This run uses the ASAP7 PDK with modified .lib files. The gates' delay, capacitance and power values were changed, so the results differ from those of the original ASAP7. The other PDK files (.lef, .gds, wire RC) are unchanged.

File: src/rtl/add_sub_seq.sv
// Sequencer for the 4-bit add_sub unit: accepts accumulate commands,
// drives the adder for one cycle and returns the registered result.
module add_sub_seq (
  input  logic       clk,
  input  logic       rst_n,
  input  logic       in_valid,
  output logic       in_ready,
  input  logic [1:0] in_op,
  input  logic [3:0] in_data,
  output logic       as_m,
  output logic [3:0] as_a,
  output logic [3:0] as_b,
  input  logic [3:0] as_s,
  input  logic       as_cout,
  output logic       out_valid,
  input  logic       out_ready,
  output logic [3:0] out_acc,
  output logic       out_carry,
  output logic       out_neg,
  output logic [7:0] out_count
);

  typedef enum logic [1:0] {
    S_IDLE,
    S_EXEC,
    S_RESP
  } state_t;

  localparam logic [1:0] OP_LOAD  = 2'b00;
  localparam logic [1:0] OP_ADD   = 2'b01;
  localparam logic [1:0] OP_SUB   = 2'b10;
  localparam logic [1:0] OP_CLEAR = 2'b11;

  state_t     state_q;
  logic [1:0] op_q;
  logic [3:0] data_q;
  logic [3:0] acc_q;
  logic       carry_q;
  logic       neg_q;
  logic [7:0] count_q;

  logic [3:0] acc_d;
  logic       carry_d;
  logic       neg_d;

  logic exec;
  assign exec = (state_q == S_EXEC);

  // Adder inputs are quiet outside EXEC
  assign as_m = exec && (op_q == OP_SUB);
  assign as_a = exec ? acc_q  : 4'd0;
  assign as_b = exec ? data_q : 4'd0;

  always_comb begin
    acc_d   = acc_q;
    carry_d = 1'b0;
    neg_d   = 1'b0;
    unique case (op_q)
      OP_LOAD:  acc_d = data_q;
      OP_ADD: begin
        acc_d   = as_s;
        carry_d = as_cout;
      end
      // add_sub returns the magnitude; the sign comes from our own compare
      OP_SUB: begin
        acc_d = as_s;
        neg_d = (acc_q < data_q);
      end
      OP_CLEAR: acc_d = 4'd0;
    endcase
  end

  always_ff @(posedge clk or negedge rst_n) begin
    if (!rst_n) begin
      state_q <= S_IDLE;
      op_q    <= 2'd0;
      data_q  <= 4'd0;
      acc_q   <= 4'd0;
      carry_q <= 1'b0;
      neg_q   <= 1'b0;
      count_q <= 8'd0;
    end else begin
      unique case (state_q)
        S_IDLE: begin
          if (in_valid) begin
            op_q    <= in_op;
            data_q  <= in_data;
            state_q <= S_EXEC;
          end
        end
        S_EXEC: begin
          acc_q   <= acc_d;
          carry_q <= carry_d;
          neg_q   <= neg_d;
          state_q <= S_RESP;
        end
        S_RESP: begin
          if (out_ready) begin
            count_q <= count_q + 8'd1;
            state_q <= S_IDLE;
          end
        end
        default: state_q <= S_IDLE;
      endcase
    end
  end

  assign in_ready  = (state_q == S_IDLE);
  assign out_valid = (state_q == S_RESP);
  assign out_acc   = acc_q;
  assign out_carry = carry_q;
  assign out_neg   = neg_q;
  assign out_count = count_q;

endmodule

File: config.mk
export PLATFORM = asap7
export DESIGN_NAME = add_sub_seq
export DESIGN_NICKNAME = d
export VERILOG_FILES = /design/src/rtl/add_sub_seq.sv
export SDC_FILE = /design/constraint.sdc
export NUM_CORES = 1
export LEC_CHECK = 0
export ABC_CLOCK_PERIOD_IN_PS = 420
export BC_NLDM_LIB_FILES = /design/modified/asap7sc7p5t_AO_RVT_FF_nldm_211120.lib /design/modified/asap7sc7p5t_INVBUF_RVT_FF_nldm_220122.lib /design/modified/asap7sc7p5t_OA_RVT_FF_nldm_211120.lib /design/modified/asap7sc7p5t_SIMPLE_RVT_FF_nldm_211120.lib /design/modified/asap7sc7p5t_SEQ_RVT_FF_nldm_220123.lib
export BUFFER_PORTS_ARGS = -buffer_cell BUFx4_ASAP7_75t_R
export CAP_MARGIN = 20
export CORE_MARGIN = 1.2
export CORE_UTILIZATION = 56
export CORNER = BC
export CTS_CLUSTER_SIZE = 8
export DETAILED_ROUTE_END_ITERATION = 16
export GPL_TIMING_DRIVEN = 0
export PLACE_DENSITY = 0.85
export SYNTH_ARGS = -nofsm -noshare
export SYNTH_HDL_FRONTEND = slang
export SYNTH_SLANG_ARGS = --single-unit
File: constraint.sdc
# times in ps, capacitances in fF
create_clock -name clk -period 420 [get_ports clk]
set_input_delay 84 -clock clk [delete_from_list [all_inputs] [get_ports clk]]
set_output_delay 84 -clock clk [all_outputs]
set_load 1 [all_outputs]
File: asap7_excerpts/config.mk
# Some lines of asap7/config.mk
# A value set with ?= is a default, which the design's own settings replace.
export DONT_USE_CELLS          = *x1p*_ASAP7* *xp*_ASAP7*
export DONT_USE_CELLS          += SDF* ICG*
export PLACE_DENSITY ?= 0.60
export MIN_ROUTING_LAYER       ?= M2
export MIN_CLK_ROUTING_LAYER   ?= M4
export MAX_ROUTING_LAYER       ?= M7
File: asap7_excerpts/tech.lef
# Some lines of asap7/lef/asap7_tech_1x_201209.lef
LAYER M2
  TYPE ROUTING ;
  DIRECTION HORIZONTAL ;
  WIDTH 0.018 ;
  PITCH 0.045 0.036 ;
END M2
LAYER M3
  TYPE ROUTING ;
  DIRECTION VERTICAL ;
  PITCH 0.036 ;
  WIDTH 0.018 ;
END M3
LAYER M4
  TYPE ROUTING ;
  DIRECTION HORIZONTAL ;
  PITCH 0.048 ;
  WIDTH 0.024 ;
END M4
LAYER M5
  TYPE ROUTING ;
  DIRECTION VERTICAL ;
  PITCH 0.048 ;
  WIDTH 0.024 ;
END M5
LAYER M6
  TYPE ROUTING ;
  DIRECTION HORIZONTAL ;
  PITCH 0.064 ;
  WIDTH 0.032 ;
END M6
LAYER M7
  TYPE ROUTING ;
  DIRECTION VERTICAL ;
  PITCH 0.064 ;
  WIDTH 0.032 ;
  TYPE ROUTING ;
  DIRECTION VERTICAL ;
END M7
# Some lines of asap7/lef/asap7sc7p5t_28_R_1x_220121a.lef
SITE asap7sc7p5t
  CLASS CORE ;
  SIZE 0.054 BY 0.270 ;
END asap7sc7p5t
File: asap7_excerpts/setRC.tcl
# Some lines of asap7/setRC.tcl
# Resistance in kohm and capacitance in fF, per um of wire. Final timing uses extracted values instead.
set_layer_rc -layer M2 -resistance 4.62311E-02 -capacitance 1.84542E-01
set_layer_rc -layer M3 -resistance 3.63251E-02 -capacitance 1.53955E-01
set_layer_rc -layer M4 -resistance 2.03083E-02 -capacitance 1.89434E-01
set_layer_rc -layer M5 -resistance 1.93005E-02 -capacitance 1.71593E-01
set_layer_rc -layer M6 -resistance 1.18619E-02 -capacitance 1.76146E-01
set_layer_rc -layer M7 -resistance 1.25311E-02 -capacitance 1.47030E-01
set_wire_rc -signal -resistance 3.23151E-02 -capacitance 1.73323E-01
set_wire_rc -clock -resistance 5.13971E-02 -capacitance 1.44549E-01
File: asap7_excerpts/modified/cells.lib
/* modified .lib: these are not the original PDK's values */
/* Excerpt of the modified library that the flow read. It holds, for a selection of cell families,
   the type with the most instances after synthesis of run 1. It also covers part of the worst setup
   path after synthesis of run 1. Delay tables are given for some arcs of that path, cut to the rows
   and columns near its slews and loads. The other tables are samples, cut to their first index
   points. All files have the units and conditions of the first. Everything else is left out. */
/* /design/modified/asap7sc7p5t_AO_RVT_FF_nldm_211120.lib (modified) */
library (asap7sc7p5t_AO_RVT_FF_nldm_211120) {
  delay_model : table_lookup;
  capacitive_load_unit (1,ff);
  leakage_power_unit : "1pW";
  time_unit : "1ps";
  voltage_unit : "1V";
  input_threshold_pct_fall : 50;
  input_threshold_pct_rise : 50;
  nom_voltage : 0.77;
  output_threshold_pct_fall : 50;
  output_threshold_pct_rise : 50;
  slew_lower_threshold_pct_fall : 10;
  slew_lower_threshold_pct_rise : 10;
  slew_upper_threshold_pct_fall : 90;
  slew_upper_threshold_pct_rise : 90;
  lu_table_template (delay_template_7x7_x1) {
    variable_1 : input_net_transition;
    variable_2 : total_output_net_capacitance;
  }
  power_lut_template (power_template_7x7_x1) {
    variable_1 : input_transition_time;
    variable_2 : total_output_net_capacitance;
  }
  cell (AO21x1_ASAP7_75t_R) {
    area : 0.08748;
    leakage_power () {
      value : 143.526;
    }
    pin (Y) {
      direction : output;
      function : "(A1 * A2) + (B)";
      max_capacitance : 46.08;
      timing () {
        related_pin : "A1";
        timing_sense : positive_unate;
        timing_type : combinational;
        cell_rise (delay_template_7x7_x1) {
          index_1 ("5, 10");
          index_2 ("0.72, 1.44");
          values ( \
            "17.2277, 20.4058", \
            "18.4544, 21.6377" \
          );
        }
      }
      internal_power () {
        related_pin : "B";
        when : "(!A1 * !A2)";
        rise_power (power_template_7x7_x1) {
          index_1 ("5, 10, 20");
          index_2 ("0.72, 1.44");
          values ( \
            "0.117089, 0.122598", \
            "0.111467, 0.116", \
            "0.108175, 0.112284" \
          );
        }
      }
    }
    pin (A1) {
      direction : input;
      capacitance : 0.539407;
      rise_capacitance : 0.539407;
      fall_capacitance : 0.532089;
    }
    pin (A2) {
      direction : input;
      capacitance : 0.551731;
      rise_capacitance : 0.551731;
      fall_capacitance : 0.551581;
    }
    pin (B) {
      direction : input;
      capacitance : 0.551983;
      rise_capacitance : 0.545332;
      fall_capacitance : 0.551983;
    }
  }
}
/* /design/modified/asap7sc7p5t_INVBUF_RVT_FF_nldm_220122.lib (modified) */
library (asap7sc7p5t_INVBUF_RVT_FF_nldm_211120) {
  lu_table_template (delay_template_7x7_x1) {
    variable_1 : input_net_transition;
    variable_2 : total_output_net_capacitance;
  }
  cell (BUFx2_ASAP7_75t_R) {
    area : 0.0729;
    leakage_power () {
      value : 146.124;
    }
    pin (Y) {
      direction : output;
      function : "A";
      max_capacitance : 92.16;
      timing () {
        related_pin : "A";
        timing_sense : positive_unate;
        timing_type : combinational;
        cell_rise (delay_template_7x7_x1) {
          index_1 ("5, 10");
          index_2 ("1.44, 2.88");
          values ( \
            "19.3778, 22.8702", \
            "21.7063, 25.1897" \
          );
        }
      }
    }
    pin (A) {
      direction : input;
      capacitance : 0.542419;
      rise_capacitance : 0.542419;
      fall_capacitance : 0.542104;
    }
  }
  cell (INVx1_ASAP7_75t_R) {
    area : 0.04374;
    leakage_power () {
      value : 58.383;
    }
    pin (Y) {
      direction : output;
      function : "!A";
      max_capacitance : 46.08;
    }
    pin (A) {
      direction : input;
      capacitance : 0.560647;
      rise_capacitance : 0.560616;
      fall_capacitance : 0.560647;
    }
  }
  cell (INVx4_ASAP7_75t_R) {
    area : 0.08748;
    pin (Y) {
      direction : output;
      function : "!A";
      max_capacitance : 184.32;
      timing () {
        related_pin : "A";
        timing_sense : negative_unate;
        timing_type : combinational;
        cell_fall (delay_template_7x7_x1) {
          index_1 ("40, 80");
          index_2 ("2.88, 5.76, 11.52");
          values ( \
            "12.7577, 18.1943, 26.4682", \
            "15.7839, 22.9585, 33.9083" \
          );
        }
      }
    }
    pin (A) {
      direction : input;
      capacitance : 2.12651;
      rise_capacitance : 2.12651;
      fall_capacitance : 2.12348;
    }
  }
}
/* /design/modified/asap7sc7p5t_OA_RVT_FF_nldm_211120.lib (modified) */
library (asap7sc7p5t_OA_RVT_FF_nldm_211120) {
  lu_table_template (delay_template_7x7_x1) {
    variable_1 : input_net_transition;
    variable_2 : total_output_net_capacitance;
  }
  cell (OA21x2_ASAP7_75t_R) {
    area : 0.10206;
    leakage_power () {
      value : 273.488;
    }
    pin (Y) {
      direction : output;
      function : "(A1 * B) + (A2 * B)";
      max_capacitance : 92.16;
      timing () {
        related_pin : "A1";
        timing_sense : positive_unate;
        timing_type : combinational;
        cell_rise (delay_template_7x7_x1) {
          index_1 ("5, 10, 20");
          index_2 ("1.44, 2.88");
          values ( \
            "28.0886, 32.6333", \
            "30.7132, 35.259", \
            "35.7452, 40.2442" \
          );
        }
      }
    }
    pin (A1) {
      direction : input;
      capacitance : 0.500869;
      rise_capacitance : 0.494197;
      fall_capacitance : 0.500869;
    }
    pin (A2) {
      direction : input;
      capacitance : 0.525277;
      rise_capacitance : 0.525277;
      fall_capacitance : 0.525221;
    }
    pin (B) {
      direction : input;
      capacitance : 0.51542;
      rise_capacitance : 0.51542;
      fall_capacitance : 0.509694;
    }
  }
}
/* /design/modified/asap7sc7p5t_SIMPLE_RVT_FF_nldm_211120.lib (modified) */
library (asap7sc7p5t_SIMPLE_RVT_FF_nldm_250407) {
  lu_table_template (delay_template_7x7) {
    variable_1 : input_net_transition;
    variable_2 : total_output_net_capacitance;
  }
  power_lut_template (power_template_7x7) {
    variable_1 : input_transition_time;
    variable_2 : total_output_net_capacitance;
  }
  cell (AND2x2_ASAP7_75t_R) {
    area : 0.08748;
    cell_leakage_power : 244.01;
    leakage_power () {
      value : 244.01;
    }
    pin (Y) {
      direction : output;
      function : "(A * B)";
      max_capacitance : 92.16;
      timing () {
        related_pin : "A";
        timing_sense : positive_unate;
        timing_type : combinational;
        cell_rise (delay_template_7x7) {
          index_1 ("5, 10");
          index_2 ("1.44, 2.88");
          values ( \
            "18.4713, 21.6342", \
            "19.7043, 22.8641" \
          );
        }
      }
    }
    pin (A) {
      direction : input;
      capacitance : 0.62208;
      rise_capacitance : 0.62208;
      fall_capacitance : 0.60966;
    }
    pin (B) {
      direction : input;
      capacitance : 0.634712;
      rise_capacitance : 0.633753;
      fall_capacitance : 0.634712;
    }
  }
  cell (NAND2x1_ASAP7_75t_R) {
    area : 0.08748;
    cell_leakage_power : 193.51;
    leakage_power () {
      value : 193.51;
    }
    pin (Y) {
      direction : output;
      function : "(!A) + (!B)";
      max_capacitance : 46.08;
      timing () {
        related_pin : "A";
        timing_sense : negative_unate;
        timing_type : combinational;
        cell_rise (delay_template_7x7) {
          index_1 ("5, 10");
          index_2 ("0.72, 1.44");
          values ( \
            "14.3466, 18.0508", \
            "17.3789, 21.1052" \
          );
        }
      }
    }
    pin (A) {
      direction : input;
      capacitance : 1.04661;
      rise_capacitance : 1.04661;
      fall_capacitance : 1.01395;
    }
    pin (B) {
      direction : input;
      capacitance : 1.04813;
      rise_capacitance : 1.04657;
      fall_capacitance : 1.04813;
    }
  }
  cell (NOR2x1_ASAP7_75t_R) {
    area : 0.08748;
    cell_leakage_power : 80.2776;
    leakage_power () {
      value : 80.2776;
    }
    pin (Y) {
      direction : output;
      function : "(!A * !B)";
      max_capacitance : 46.08;
      timing () {
        related_pin : "A";
        timing_sense : negative_unate;
        timing_type : combinational;
        cell_rise (delay_template_7x7) {
          index_1 ("5, 10");
          index_2 ("0.72, 1.44");
          values ( \
            "7.61952, 9.74092", \
            "8.98815, 11.1773" \
          );
        }
      }
      internal_power () {
        related_pin : "B";
        rise_power (power_template_7x7) {
          index_1 ("5, 10");
          index_2 ("0.72, 1.44");
          values ( \
            "0.326355, 0.333897", \
            "0.31797, 0.324224" \
          );
        }
      }
    }
    pin (A) {
      direction : input;
      capacitance : 0.893341;
      rise_capacitance : 0.863255;
      fall_capacitance : 0.893341;
    }
    pin (B) {
      direction : input;
      capacitance : 0.905436;
      rise_capacitance : 0.905436;
      fall_capacitance : 0.903829;
    }
  }
  cell (OR5x1_ASAP7_75t_R) {
    area : 0.11664;
    cell_leakage_power : 116.768;
    leakage_power () {
      value : 116.768;
    }
    pin (Y) {
      direction : output;
      function : "(A) + (B) + (C) + (D) + (E)";
      max_capacitance : 46.08;
      timing () {
        related_pin : "D";
        timing_sense : positive_unate;
        timing_type : combinational;
        cell_fall (delay_template_7x7) {
          index_1 ("20, 40");
          index_2 ("1.44, 2.88, 5.76, 11.52");
          values ( \
            "58.8458, 67.0712, 80.6795, 104.24", \
            "63.356, 71.6269, 85.2477, 108.839" \
          );
        }
      }
      timing () {
        related_pin : "E";
        timing_sense : positive_unate;
        timing_type : combinational;
        cell_fall (delay_template_7x7) {
          index_1 ("40, 80, 160");
          index_2 ("0.72, 1.44");
          values ( \
            "57.8816, 62.9768", \
            "62.6981, 67.9523", \
            "69.5424, 75.0266" \
          );
        }
      }
    }
    pin (A) {
      direction : input;
      capacitance : 0.595707;
      rise_capacitance : 0.595707;
      fall_capacitance : 0.593708;
    }
    pin (B) {
      direction : input;
      capacitance : 0.548602;
      rise_capacitance : 0.536638;
      fall_capacitance : 0.548602;
    }
    pin (C) {
      direction : input;
      capacitance : 0.546498;
      rise_capacitance : 0.533953;
      fall_capacitance : 0.546498;
    }
    pin (D) {
      direction : input;
      capacitance : 0.546924;
      rise_capacitance : 0.533405;
      fall_capacitance : 0.546924;
    }
    pin (E) {
      direction : input;
      capacitance : 0.589731;
      rise_capacitance : 0.575352;
      fall_capacitance : 0.589731;
    }
  }
  cell (TIEHIx1_ASAP7_75t_R) {
    area : 0.04374;
    cell_leakage_power : 2.22265;
    leakage_power () {
      value : 2.22265;
    }
    pin (H) {
      direction : output;
      function : "1";
    }
  }
  cell (XNOR2x1_ASAP7_75t_R) {
    area : 0.17496;
    pin (Y) {
      direction : output;
      function : "(A * B) + (!A * !B)";
      max_capacitance : 46.08;
      timing () {
        related_pin : "B";
        timing_sense : non_unate;
        timing_type : combinational;
        cell_rise (delay_template_7x7) {
          index_1 ("10, 20, 40");
          index_2 ("0.72, 1.44");
          values ( \
            "14.6988, 17.9579", \
            "17.7158, 21.5203", \
            "22.2186, 26.7759" \
          );
        }
      }
    }
    pin (A) {
      direction : input;
      capacitance : 1.36179;
      rise_capacitance : 1.32563;
      fall_capacitance : 1.36179;
    }
    pin (B) {
      direction : input;
      capacitance : 1.37638;
      rise_capacitance : 1.36481;
      fall_capacitance : 1.37638;
    }
  }
  cell (XNOR2x2_ASAP7_75t_R) {
    area : 0.16038;
    cell_leakage_power : 372.02;
    leakage_power () {
      value : 372.02;
    }
    pin (Y) {
      direction : output;
      function : "(A * B) + (!A * !B)";
      max_capacitance : 92.16;
    }
    pin (A) {
      direction : input;
      capacitance : 0.876614;
      rise_capacitance : 0.871422;
      fall_capacitance : 0.876614;
    }
    pin (B) {
      direction : input;
      capacitance : 0.821615;
      rise_capacitance : 0.821615;
      fall_capacitance : 0.743756;
    }
  }
}
/* /design/modified/asap7sc7p5t_SEQ_RVT_FF_nldm_220123.lib (modified) */
library (asap7sc7p5t_SEQ_RVT_FF_nldm_220123) {
  lu_table_template (delay_template_7x7) {
    variable_1 : input_net_transition;
    variable_2 : total_output_net_capacitance;
  }
  power_lut_template (passive_power_template_7x1) {
    variable_1 : input_transition_time;
  }
  cell (DFFASRHQNx1_ASAP7_75t_R) {
    area : 0.37908;
    leakage_power () {
      value : 427.103;
    }
    pin (QN) {
      direction : output;
      function : "IQN";
      max_capacitance : 46.08;
      timing () {
        related_pin : "CLK";
        timing_sense : non_unate;
        timing_type : rising_edge;
        cell_rise (delay_template_7x7) {
          index_1 ("5, 10");
          index_2 ("2.88, 5.76");
          values ( \
            "88.4433, 106.928", \
            "91.3618, 109.843" \
          );
        }
      }
    }
    pin (CLK) {
      direction : input;
      capacitance : 0.422648;
      rise_capacitance : 0.422648;
      fall_capacitance : 0.422485;
      internal_power () {
        when : "(!D * !RESETN * !SETN * !QN)";
        rise_power (passive_power_template_7x1) {
          index_1 ("5, 10, 20");
          values ( \
            "0.210735, 0.207686, 0.204732" \
          );
        }
      }
    }
    pin (D) {
      direction : input;
      capacitance : 0.52368;
      rise_capacitance : 0.52368;
      fall_capacitance : 0.521229;
    }
    pin (RESETN) {
      direction : input;
      capacitance : 0.674444;
      rise_capacitance : 0.674444;
      fall_capacitance : 0.672255;
    }
    pin (SETN) {
      direction : input;
      capacitance : 0.978146;
      rise_capacitance : 0.976172;
      fall_capacitance : 0.978146;
    }
    ff (IQN,IQNN) {
      clear : "!SETN";
      clocked_on : "CLK";
      next_state : "!D";
      preset : "!RESETN";
    }
  }
}
(results with the modified .lib)
Cells and area after synthesis of run 1, for the excerpt's cell types

Instances and area:

| cell                          | number | area of all instances (um2) |
|---|---|---|
| DFFASRHQNx1                   | 22     | 8.340 |
| INVx1                         | 21     | 0.919 |
| AO21x1                        | 14     | 1.225 |
| NOR2x1                        | 12     | 1.050 |
| AND2x2                        | 9      | 0.787 |
| BUFx2                         | 5      | 0.364 |
| XNOR2x2                       | 4      | 0.642 |
| OA21x2                        | 4      | 0.408 |
| XNOR2x1                       | 3      | 0.525 |
| OR5x1                         | 3      | 0.350 |
| NAND2x1                       | 2      | 0.175 |
| INVx4                         | 1      | 0.087 |
| TIEHIx1                       | 1      | 0.044 |
| types not in the excerpt (12) | 26     | 3.135 |
| total                         | 127    | 18.050 |

Worst setup path after synthesis of run 1, arc by arc

OpenSTA, ideal clock, no wires.

Path kind: flip-flop to flip-flop
Clock arrival at the launching flip-flop: 0.0 ps

Arcs:

| cell        | pins    | edge in and out | slew at the input (ps) | load (fF) | cell delay (ps) | arrival at the output (ps) |
|---|---|---|---|---|---|---|
| DFFASRHQNx1 | CLK->QN | rise->rise      | 0.0                    | 3.43      | 89.1            | 89.1 |
| INVx4       | A->Y    | rise->fall      | 58.4                   | 3.89      | 16.3            | 105.4 |
| OR5x1       | D->Y    | fall->fall      | 22.1                   | 4.14      | 73.5            | 178.9 |
| OR5x1       | E->Y    | fall->fall      | 46.4                   | 1.38      | 63.3            | 242.2 |
| XNOR2x1     | B->Y    | fall->rise      | 25.4                   | 0.52      | 17.8            | 260.1 |

Data arrival time: 260.1 ps
Data required time: 388.0 ps
Slack: 128.0 ps

(results with the modified .lib)
==> flow_metrics.tcl, run 1 <==
set metrics [dict create \
    outcome "finished, final reports clean" \
    synth_top_cells_by_area "DFFASRHQNx1 (46%), AO21x1 (6.8%), NOR2x1 (5.8%)" \
    setup_repair_after_global_routing_missed_its_margin "false" \
    cp_top_family "flip-flops" \
    fp.dieArea_sq_um 65.24 \
    power.switching_fraction 0.4104 \
    timing.reg2reg.setup_slack_ps 107 \
    period_needed_ps 371.2 \
    critPathLaunchType "register" \
    static-leakage-power_nw 25.30 \
    path_clk_slew_ps 36 \
    clock_tree.htree_level_count 1 \
    crit_buf_inv 2 \
    timing.max_slew.rel_slack 0.7399 \
    synth_top_area_share 0.4620 \
    final_hold_viol_count 0 \
    global_routing_usage_summed_across_all_routing_layers 0.06910 \
    drt_pass1_iterations 2 \
    max_cap_violations 0 \
    antennaDiodeCount 0 \
    slew_violations 0 \
    drcViolationCount 0 \
    critical_path.endpoint_type "output port" \
    count_of_nets_left_with_antenna_violations_after_detail_routing 0 \
    timing_worst_slew_pin_value_ps 83.22 \
    intPower_uw 241.5 \
    critical_path_arrival_ps 287 \
    final.setup.tns_ps 0 \
    vias_in_the_first_global_route 1269 \
    cts-hold-fix-buffers 0 \
    route.detailed.vias_per_inst 5.580 \
    fillers 161 \
    final_critical_path_setup_slack_ps 48.76 \
    std_cell_rows 20 \
    min_path_type "in2async" \
    timing.critical_path.cells "INVx4 > NAND2x1 > NOR2x1 > BUFx4" \
    synth.avg_cell_area_sq_um 0.1421 \
    die_outline_width_um 8.077 \
    cts_setup_buffers 0 \
    p_per_area_nw_per_um2 16720 \
    area_growth_syn_to_layout_pct 35.78 \
    max_freq_mhz 2694 \
    synth_cell_types 25 \
    final_worst_path_cycle_share 0.8839 \
    ctsLongestPathBuffers 2 \
    postSynth.asyncResetShare 1.000 \
    gp_routability_congestion 0.4874 \
    crit_fanout 9 \
    worst_ir_drop_vdd_v 0.009440 \
    chipHeight_um 8.077 \
    io-pin-count 40 \
    worst_clock_skew_ps 3.971 \
    primary_flip_flop_cell_chosen_by_synthesis_mapping "DFFASRHQNx1" \
    worst-setup-path-type "reg2out" \
    fp.coreArea_sq_um 30.33 \
    layout.cells.most_common_list "BUFx4 (39), DFFASRHQNx1 (22), TIEHIx1 (22)" \
    tritoncts_num_sinks 22 \
    initialDrtViolationCount 27 \
    post_synth_instance_area_sq_um 18.05 \
    m4_usage 0.02852 \
    m2_track_utilization_from_global_routing 0.1477 \
    critical-path-slowest-cell "DFFASRHQNx1" \
    layout-drive-gt1-share 0.3927 \
    synth.yosys.seq_area_share 0.4620 \
    clock_power_share 0.096 \
    tritoncts "built" \
    routed_wl_um 340 \
    portBuffers 39 \
    yosysTopAreaCell "DFFASRHQNx1" \
    comb_pwr_share 0.621 \
    yosysWarnings 1 \
    dr_total_vias 1289 \
    switching_power_uw 168.1 \
    dp_hpwl_um 277.2 \
    cts_root_buffer "BUFx2" \
    top_usage_layer "M2" \
    setup_viol_count_final 0 \
    floorplan.initialDensity 0.5952 \
    placement.setup.worst_slack_ps 104.9 \
    cpPeakStageDelay_ps 108 \
    postSynthRegisterBits 22 \
    whs_ps 15.88 \
    post_drt_wl_per_cell_um 1.472 \
    cts.repair.resized 0 \
    grt_max_degree 23 \
    globalRoutem3Util 0.1325 \
    clk_latency_ps 52 \
    flop_pwr_share 0.282 \
    final_common_cell "BUFx4" \
    grt_overflow 0 \
    tritoncts.num_buffers 3 \
    grt_pass1_wl_um 589 \
    syn_inst 127 \
    layout.nets 207 \
    cp_data_required_time_ps 336 \
]
[synthesized netlist by cell type, drive strengths merged (3+ instances only)]
library cell	count
AND3	8
NOR2	12
DFFASRHQN	22
INV	22
OA31	3
OR5	3
XNOR2	7
AO21	14
BUF	6
AND2	9
OA21	4
[path summary, 6_finish.rpt]
check,cells after the start,endpoint,from
setup / recovery,4,as_m,state_q[0]$_DFFE_PN0P_
min in group clk,2,op_q[1]$_DFFE_PN0P_,in_op[1]
hold / removal,1,out_acc[3]$_DFFE_PN0P_,rst_n
setup reg to reg,4,out_count[4]$_DFFE_PN0P_,state_q[0]$_DFFE_PN0P_
max in group asynchronous,1,out_carry$_DFFE_PN0P_,rst_n
hold reg to reg,1,out_neg$_DFFE_PN0P_,out_neg$_DFFE_PN0P_
[through the flow]
stage | std cells | total power [mW] | util | instance area (sq um)
final | 231 | 0.4097 | 0.8082 | 24.51
after global routing | 231 | 0.4321 | 0.8082 | 24.51
after CTS | 231 | 0.4127 | 0.8082 | 24.51
after detailed placement | 227 | 0.3730 | 0.7952 | 24.12
after global placement | 227 | 0.3681 | 0.7952 | 24.12
after floorplan | 148 | 0.2853 | - | 18.97
[state kept, by name, indices dropped and copies added (netlist names)]
signal	flops
data_q	4
state_q	2
out_neg	1
out_count	8
out_acc	4
out_carry	1
op_q	2
[kinds of logic (layout without fill, tap and decap cells)]
| family | after synthesis | in the layout | synth area share |
|---|---|---|---|
| AO/OA/AOI/OAI | 27 | 27 | 0.1704 |
| XOR/XNOR | 9 | 9 | 0.08239 |
| buffers and inverters | 28 | 71 | 0.08078 |
| flip-flops | 22 | 22 | 0.4620 |
| other | 1 | 22 | 0.002423 |
| AND/OR/NAND/NOR | 40 | 40 | 0.2019 |
[cell type report]
| type | count | area (sq um) | area share |
|---|---|---|---|
| tie | 22 | 0.9623 | 0.03926 |
| multi-input combinational | 76 | 8.209 | 0.3349 |
| inverter | 22 | 1.006 | 0.04105 |
| buffer | 6 | 0.4520 | 0.01844 |
| sequential | 22 | 8.340 | 0.3403 |
| tap | 40 | 1.166 | 0.04759 |
| clock buffer | 4 | 0.3937 | 0.01606 |
| timing repair buffer | 39 | 3.980 | 0.1624 |
[layer usage]
layer	vias up	wire, um
M7	-	0
M6	0	0
M5	0	19
M4	25	31
M3	77	162
M2	672	126
M1	515	-
[power by group through the flow]
stage          registers [mW]  clock network [mW]  logic, mW
6_report                0.116              0.0395      0.255
2_1_floorplan           0.113                   0      0.173
3_3_place_gp            0.116                   0      0.252
3_5_place_dp            0.117                   0      0.256
4_1_cts                 0.116              0.0403      0.257
5_1_grt                 0.119              0.0427      0.271
Note: power is estimated with default switching activity, not from simulation.
==> run 2, diff against run 1 <==
==> constraint.sdc (replaced) <==
# times in ps, capacitances in fF
create_clock -name clk -period 420 [get_ports clk]
set_input_delay 0 -clock clk [delete_from_list [all_inputs] [get_ports clk]]
set_output_delay 0 -clock clk [all_outputs]
set_load 1 [all_outputs]
(results with the modified .lib)
==> run 2 against run 1 <==
  * Critical path depth unchanged
  * Routed wire length grew 15%
  * Register-to-register slack about the same
  * Design area up 8.3%
  * Final cell count increased by 12%
  * Clock skew fell by 0.47 ps
  * Largest cell class unchanged
  * Highest routed layer unchanged
==> flow_metrics.tcl, run 2 (same netlist as run 1, synthesis figures left out) <==
set metrics [dict create \
    outcome "finished, final reports clean" \
    ctsLongestPathBuffers 2 \
    crit_fanout 6 \
    initialDrtViolationCount 33 \
    final_critical_path_setup_slack_ps 105.7 \
    largest_register_ffs 8 \
    total_power_uw 428.5 \
    drt_pass1_iterations 2 \
    power.switching_fraction 0.4092 \
    count_of_nets_left_with_antenna_violations_after_detail_routing 0 \
    critPathLaunchType "register" \
    worstReg2RegEnd "out_count[4]$_DFFE_PN0P_" \
    dr_wl_m3_um 194 \
    flop_pwr_share 0.272 \
    tritoncts.num_buffers 3 \
    placement.setup.worst_slack_ps 112.6 \
    min_path_type "in2reg" \
    layout.nets 235 \
    grt_max_degree 23 \
    route.detailed.vias_per_inst 5.668 \
    fp.coreArea_sq_um 30.33 \
    dp_hpwl_um 277.2 \
    max_cap_violations 0 \
    std_cell_rows 20 \
    layout-drive-gt1-share 0.4703 \
    static-leakage-power_nw 27.33 \
    dr_wl_m4_um 43 \
    worst_clock_skew_ps 3.505 \
    drt-m2-wl_um 132 \
    routed_wl_um 391 \
    r2r-start "state_q[0]$_DFFE_PN0P_" \
    vias_in_the_first_global_route 1427 \
    max_freq_mhz 3182 \
    path_clk_slew_ps 35 \
    grt_overflow 0 \
    timing_worst_slew_pin_value_ps 92.66 \
    period_needed_ps 314.3 \
    worst_ir_drop_vdd_v 0.009772 \
    post_drt_wl_per_cell_um 1.510 \
    final_common_cell "BUFx4" \
    p_per_area_nw_per_um2 16140 \
    timing.max_slew.rel_slack 0.7104 \
    antennaDiodeCount 0 \
    fp.dieArea_sq_um 65.24 \
    critical_path.endpoint_type "register" \
    clock_tree.htree_level_count 1 \
    worst-setup-path-type "reg2reg" \
    setup_viol_count_final 0 \
    cts_setup_buffers 0 \
    hold_path_end "out_acc[3]$_DFFE_PN0P_" \
    clock_power_share 0.092 \
    slew_violations 0 \
    timing.reg2reg.setup_slack_ps 106 \
    comb_pwr_share 0.636 \
    global_routing_usage_summed_across_all_routing_layers 0.07691 \
    final.setup.tns_ps 0 \
    cts_root_buffer "BUFx2" \
    layout.cells.most_common_list "BUFx4 (39), BUFx2 (36), DFFASRHQNx1 (22), TIEHIx1 (22), INVx1 (21)" \
    io-pin-count 40 \
    intPower_uw 253.1 \
    top_layer "M5" \
    tritoncts_num_sinks 22 \
    final_hold_viol_count 0 \
    holdCritStartpoint "as_s[3]" \
    layout.cell_area.non_filler_sq_um 26.55 \
    area_growth_syn_to_layout_pct 47.09 \
    floorplan.initialDensity 0.5952 \
    grt_pass1_wl_um 653 \
    final_worst_path_cycle_share 0.7482 \
    critical_path_arrival_ps 348 \
    drcViolationCount 0 \
    cp_data_required_time_ps 453 \
    dpl_cell_area_sq_um 24.12 \
    chipHeight_um 8.077 \
    die_outline_width_um 8.077 \
    clk_latency_ps 52 \
    portBuffers 39 \
    fillers 130 \
    tritoncts "built" \
    gp_routability_congestion 0.4874 \
    number_of_cells_traversed_by_the_worst_register_to_register_path 4 \
    switching_power_uw 175.3 \
    setup_repair_after_global_routing_missed_its_margin "false" \
    dr_total_vias 1468 \
    hold-path-cell-count 4 \
]
## run 2: worst max path at each step
stage / start / to / slack [ps] / cells past startpoint
floorplan: state_q[0]$_DFFE_PN0P_ / out_count[6]$_DFFE_PN0P_ / 128 / 4
global placement: state_q[0]$_DFFE_PN0P_ / out_count[7]$_DFFE_PN0P_ / 119 / 4
detailed placement: state_q[0]$_DFFE_PN0P_ / out_count[6]$_DFFE_PN0P_ / 113 / 4
CTS: state_q[0]$_DFFE_PN0P_ / out_count[6]$_DFFE_PN0P_ / 108 / 4
global route: state_q[0]$_DFFE_PN0P_ / out_count[4]$_DFFE_PN0P_ / 99 / 4
finish: state_q[0]$_DFFE_PN0P_ / out_count[4]$_DFFE_PN0P_ / 106 / 4
## run 2: layout make-up
type	count	area [sq um]	share of cell area
Buffer	6	0.4520	0.01702
Tie cell	22	0.9623	0.03624
Tap cell	40	1.166	0.04393
Timing Repair Buffer	67	6.022	0.2268
Sequential cell	22	8.340	0.3141
Clock buffer	4	0.3937	0.01483
Inverter	22	1.006	0.03789
Multi-Input combinational cell	76	8.209	0.3092
## run 2: metrics by stage
stage | std cells | hold slack (ps) | util
2_1_floorplan | 148 | -32.29 | -
3_3_place_gp | 227 | -1.996 | 0.7952
3_5_place_dp | 227 | -1.874 | 0.7952
4_1_cts | 259 | 3.410 | 0.8755
5_1_grt | 259 | 0.5378 | 0.8755
6_report | 259 | 4.143 | 0.8755
## run 2: routing by layer
metal,global-route usage,vias up
M7,0,-
M6,0,0
M5,0.03365,0
M4,0.02852,27
M3,0.1532,111
M2,0.1620,759
M1,-,571
## run 2: timing repair
action | in CTS | in global routing
gates resized for setup | 0 | 0
hold buffers | 28 | 0
endpoints found under the hold margin | 32 | 0
## run 2: power groups by stage
stage | Combinational, mW | Clock, mW | Sequential [mW]
after global routing | 0.288 | 0.0425 | 0.119
after global placement | 0.252 | 0 | 0.116
after floorplan | 0.173 | 0 | 0.113
after detailed placement | 0.256 | 0 | 0.117
final | 0.272 | 0.0396 | 0.116
after CTS | 0.272 | 0.0403 | 0.116
## run 2: critical path, stage by stage, from the launching register on
cell	delay (ps)
DFFASRHQNx1	108
INVx4	18
OR5x1	80
OR3x1	48
XNOR2x2	40
==> run 3, diff against run 2 <==
Settings changed: ABC_CLOCK_PERIOD_IN_PS 420 to 325, CORE_UTILIZATION 56 to 52, PLACE_DENSITY 0.85 to 0.8.
Clock period 420 ps to 325 ps, I/O delays scaled along.
(results with the modified .lib)
==> run 3 against run 2 <==
  * Flip-flop and latch count stayed put
  * Global-route usage is 0.59 points lower
  * Combinational power is 29% higher
  * Die area is 5.4% higher
  * Critical path depth stayed put
  * Routed wire length is 3.8% lower
  * Clock power is 32% higher
  * Hold slack better by 3.6 ps
  * Design area is 0.49% higher
  * First-iteration DRC count is 39% lower
  * Sequential power is 30% higher
  * Clock-buffer cell count stayed put
  * Critical endpoint is now out_count[6]$_DFFE_PN0P_
  * Largest power group unchanged
  * Highest routed layer unchanged
==> flow_metrics.tcl, run 3 (same netlist as run 1, synthesis figures left out) <==
set metrics [dict create \
    final_worst_path_cycle_share 0.9727 \
    holdCritStartpoint "out_ready" \
    grt_pass1_wl_um 624 \
    count_of_nets_left_with_antenna_violations_after_detail_routing 0 \
    dr_total_vias 1445 \
    grt_overflow 0 \
    timing_worst_slew_pin_value_ps 92.38 \
    std_cell_rows 21 \
    grt_max_degree 23 \
    clock_tree.htree_level_count 1 \
    fp.dieArea_sq_um 68.74 \
    final.setup.tns_ps 0 \
    layout.cells.most_common_list "BUFx4 (39), BUFx2 (37), DFFASRHQNx1 (22), TIEHIx1 (22), INVx1 (21)" \
    global_routing_usage_summed_across_all_routing_layers 0.07103 \
    static-leakage-power_nw 27.40 \
    tritoncts "built" \
    chipHeight_um 8.291 \
    clk_latency_ps 53 \
    post_drt_wl_per_cell_um 1.435 \
    crit_fanout 6 \
    worst-setup-path-type "reg2reg" \
    portBuffers 39 \
    max_cap_violations 0 \
    top_usage_layer "M3" \
    tritoncts.num_buffers 3 \
    critical_path_arrival_ps 349 \
    r2r-start "state_q[0]$_DFFE_PN0P_" \
    setup_viol_count_final 0 \
    dp_hpwl_um 283 \
    die_outline_width_um 8.291 \
    largest_register_ffs 8 \
    gp_routability_congestion 0.4760 \
    launch_point_of_the_critical_path "state_q[0]$_DFFE_PN0P_" \
    layout-drive-gt1-share 0.4727 \
    min_path_type "in2reg" \
    tritoncts_num_sinks 22 \
    worst_clock_skew_ps 4.419 \
    globalRoutem3Util 0.1547 \
    cts_root_buffer "BUFx2" \
    path_clk_slew_ps 38 \
    layout.nets 236 \
    worst_ir_drop_vdd_v 0.01211 \
    route.detailed.vias_per_inst 5.515 \
    m4_usage 0.02902 \
    fp.coreArea_sq_um 33.07 \
    layout.cell_area.non_filler_sq_um 26.68 \
    area_growth_syn_to_layout_pct 47.82 \
    drt_pass1_iterations 2 \
    critPathLaunchType "register" \
    final_common_cell "BUFx4" \
    io-pin-count 40 \
    slew_violations 0 \
    outcome "finished, final reports clean" \
    max_freq_mhz 3163 \
    initialDrtViolationCount 20 \
    period_needed_ps 316.1 \
    drcViolationCount 0 \
    ctsLongestPathBuffers 2 \
    cp_data_required_time_ps 358 \
    floorplan.initialDensity 0.5459 \
    setup_repair_after_global_routing_missed_its_margin "false" \
    p_per_area_nw_per_um2 20700 \
    final_hold_viol_count 0 \
    vias_in_the_first_global_route 1455 \
    number_of_cells_traversed_by_the_worst_register_to_register_path 4 \
    timing.max_slew.rel_slack 0.7113 \
    dpl_cell_area_sq_um 24.17 \
    antennaDiodeCount 0 \
    hold-path-cell-count 5 \
    critical_path.endpoint_type "register" \
    m2_track_utilization_from_global_routing 0.1373 \
    routed_wl_um 376 \
]
-- run 3: cell count changes in the layout (fill, tap and decap cells not counted) --
cell	before	now
BUFx2	36	37
-- run 3: report_power, final --
group	internal [mW]	switching (mW)	leakage, nW
logic	0.193	0.156	21.2
clock network	0.0241	0.0282	0.475
registers	0.110	0.0407	5.73
-- run 3: final timing paths --
| check | end | slack, ps |
|---|---|---|
| hold / removal | state_q[1]$_DFFE_PN0P_ | 8 |
| setup reg to reg | out_count[6]$_DFFE_PN0P_ | 9 |
| max in group asynchronous | data_q[3]$_DFFE_PN0P_ | 280 |
| min in group asynchronous | out_neg$_DFFE_PN0P_ | 13 |
| setup / recovery | out_count[6]$_DFFE_PN0P_ | 9 |
| hold reg to reg | out_neg$_DFFE_PN0P_ | 73 |
-- run 3: per-stage QoR --
stage               setup slack, ps  hold slack, ps    util  cells  power (mW)
CTS                           11.50           2.644  0.8047    261      0.5537
detailed placement            15.28          -1.904  0.7310    229      0.4826
global placement              23.02          -1.923  0.7310    229      0.4762
global route                  1.667           8.821  0.8069    262      0.5795
finish                        8.875           7.724  0.8069    262      0.5524
floorplan                     32.95          -32.29       -    148      0.3687
-- run 3: critical path, cell delays in order (launching register included) --
cell and delay [ps]:
DFFASRHQNx1 108, INVx4 18, OR5x1 80, OR5x1 67
XNOR2x1 20
-- run 3: routing by layer --
metal,routed length (um),vias up
M1,-,575
M2,123,749
M3,195,95
M4,39,26
M5,18,0
M6,0,0
M7,0,-
-- run 3: cell type report --
class	count	area, sq um
inverters	22	1.006
plain buffers	6	0.4520
tie cells	22	0.9623
clock buffers	4	0.3937
fillers	157	6.386
flip-flops and latches	22	8.340
well taps	42	1.225
multi-input cells	76	8.209
repair buffers	68	6.094
-- run 3: repair_timing --
item	CTS	global route
setup buffers	0	0
hold buffers	28	1
endpoints found under the hold margin	32	1
endpoints found under the setup margin	0	0
gates resized for setup	0	0
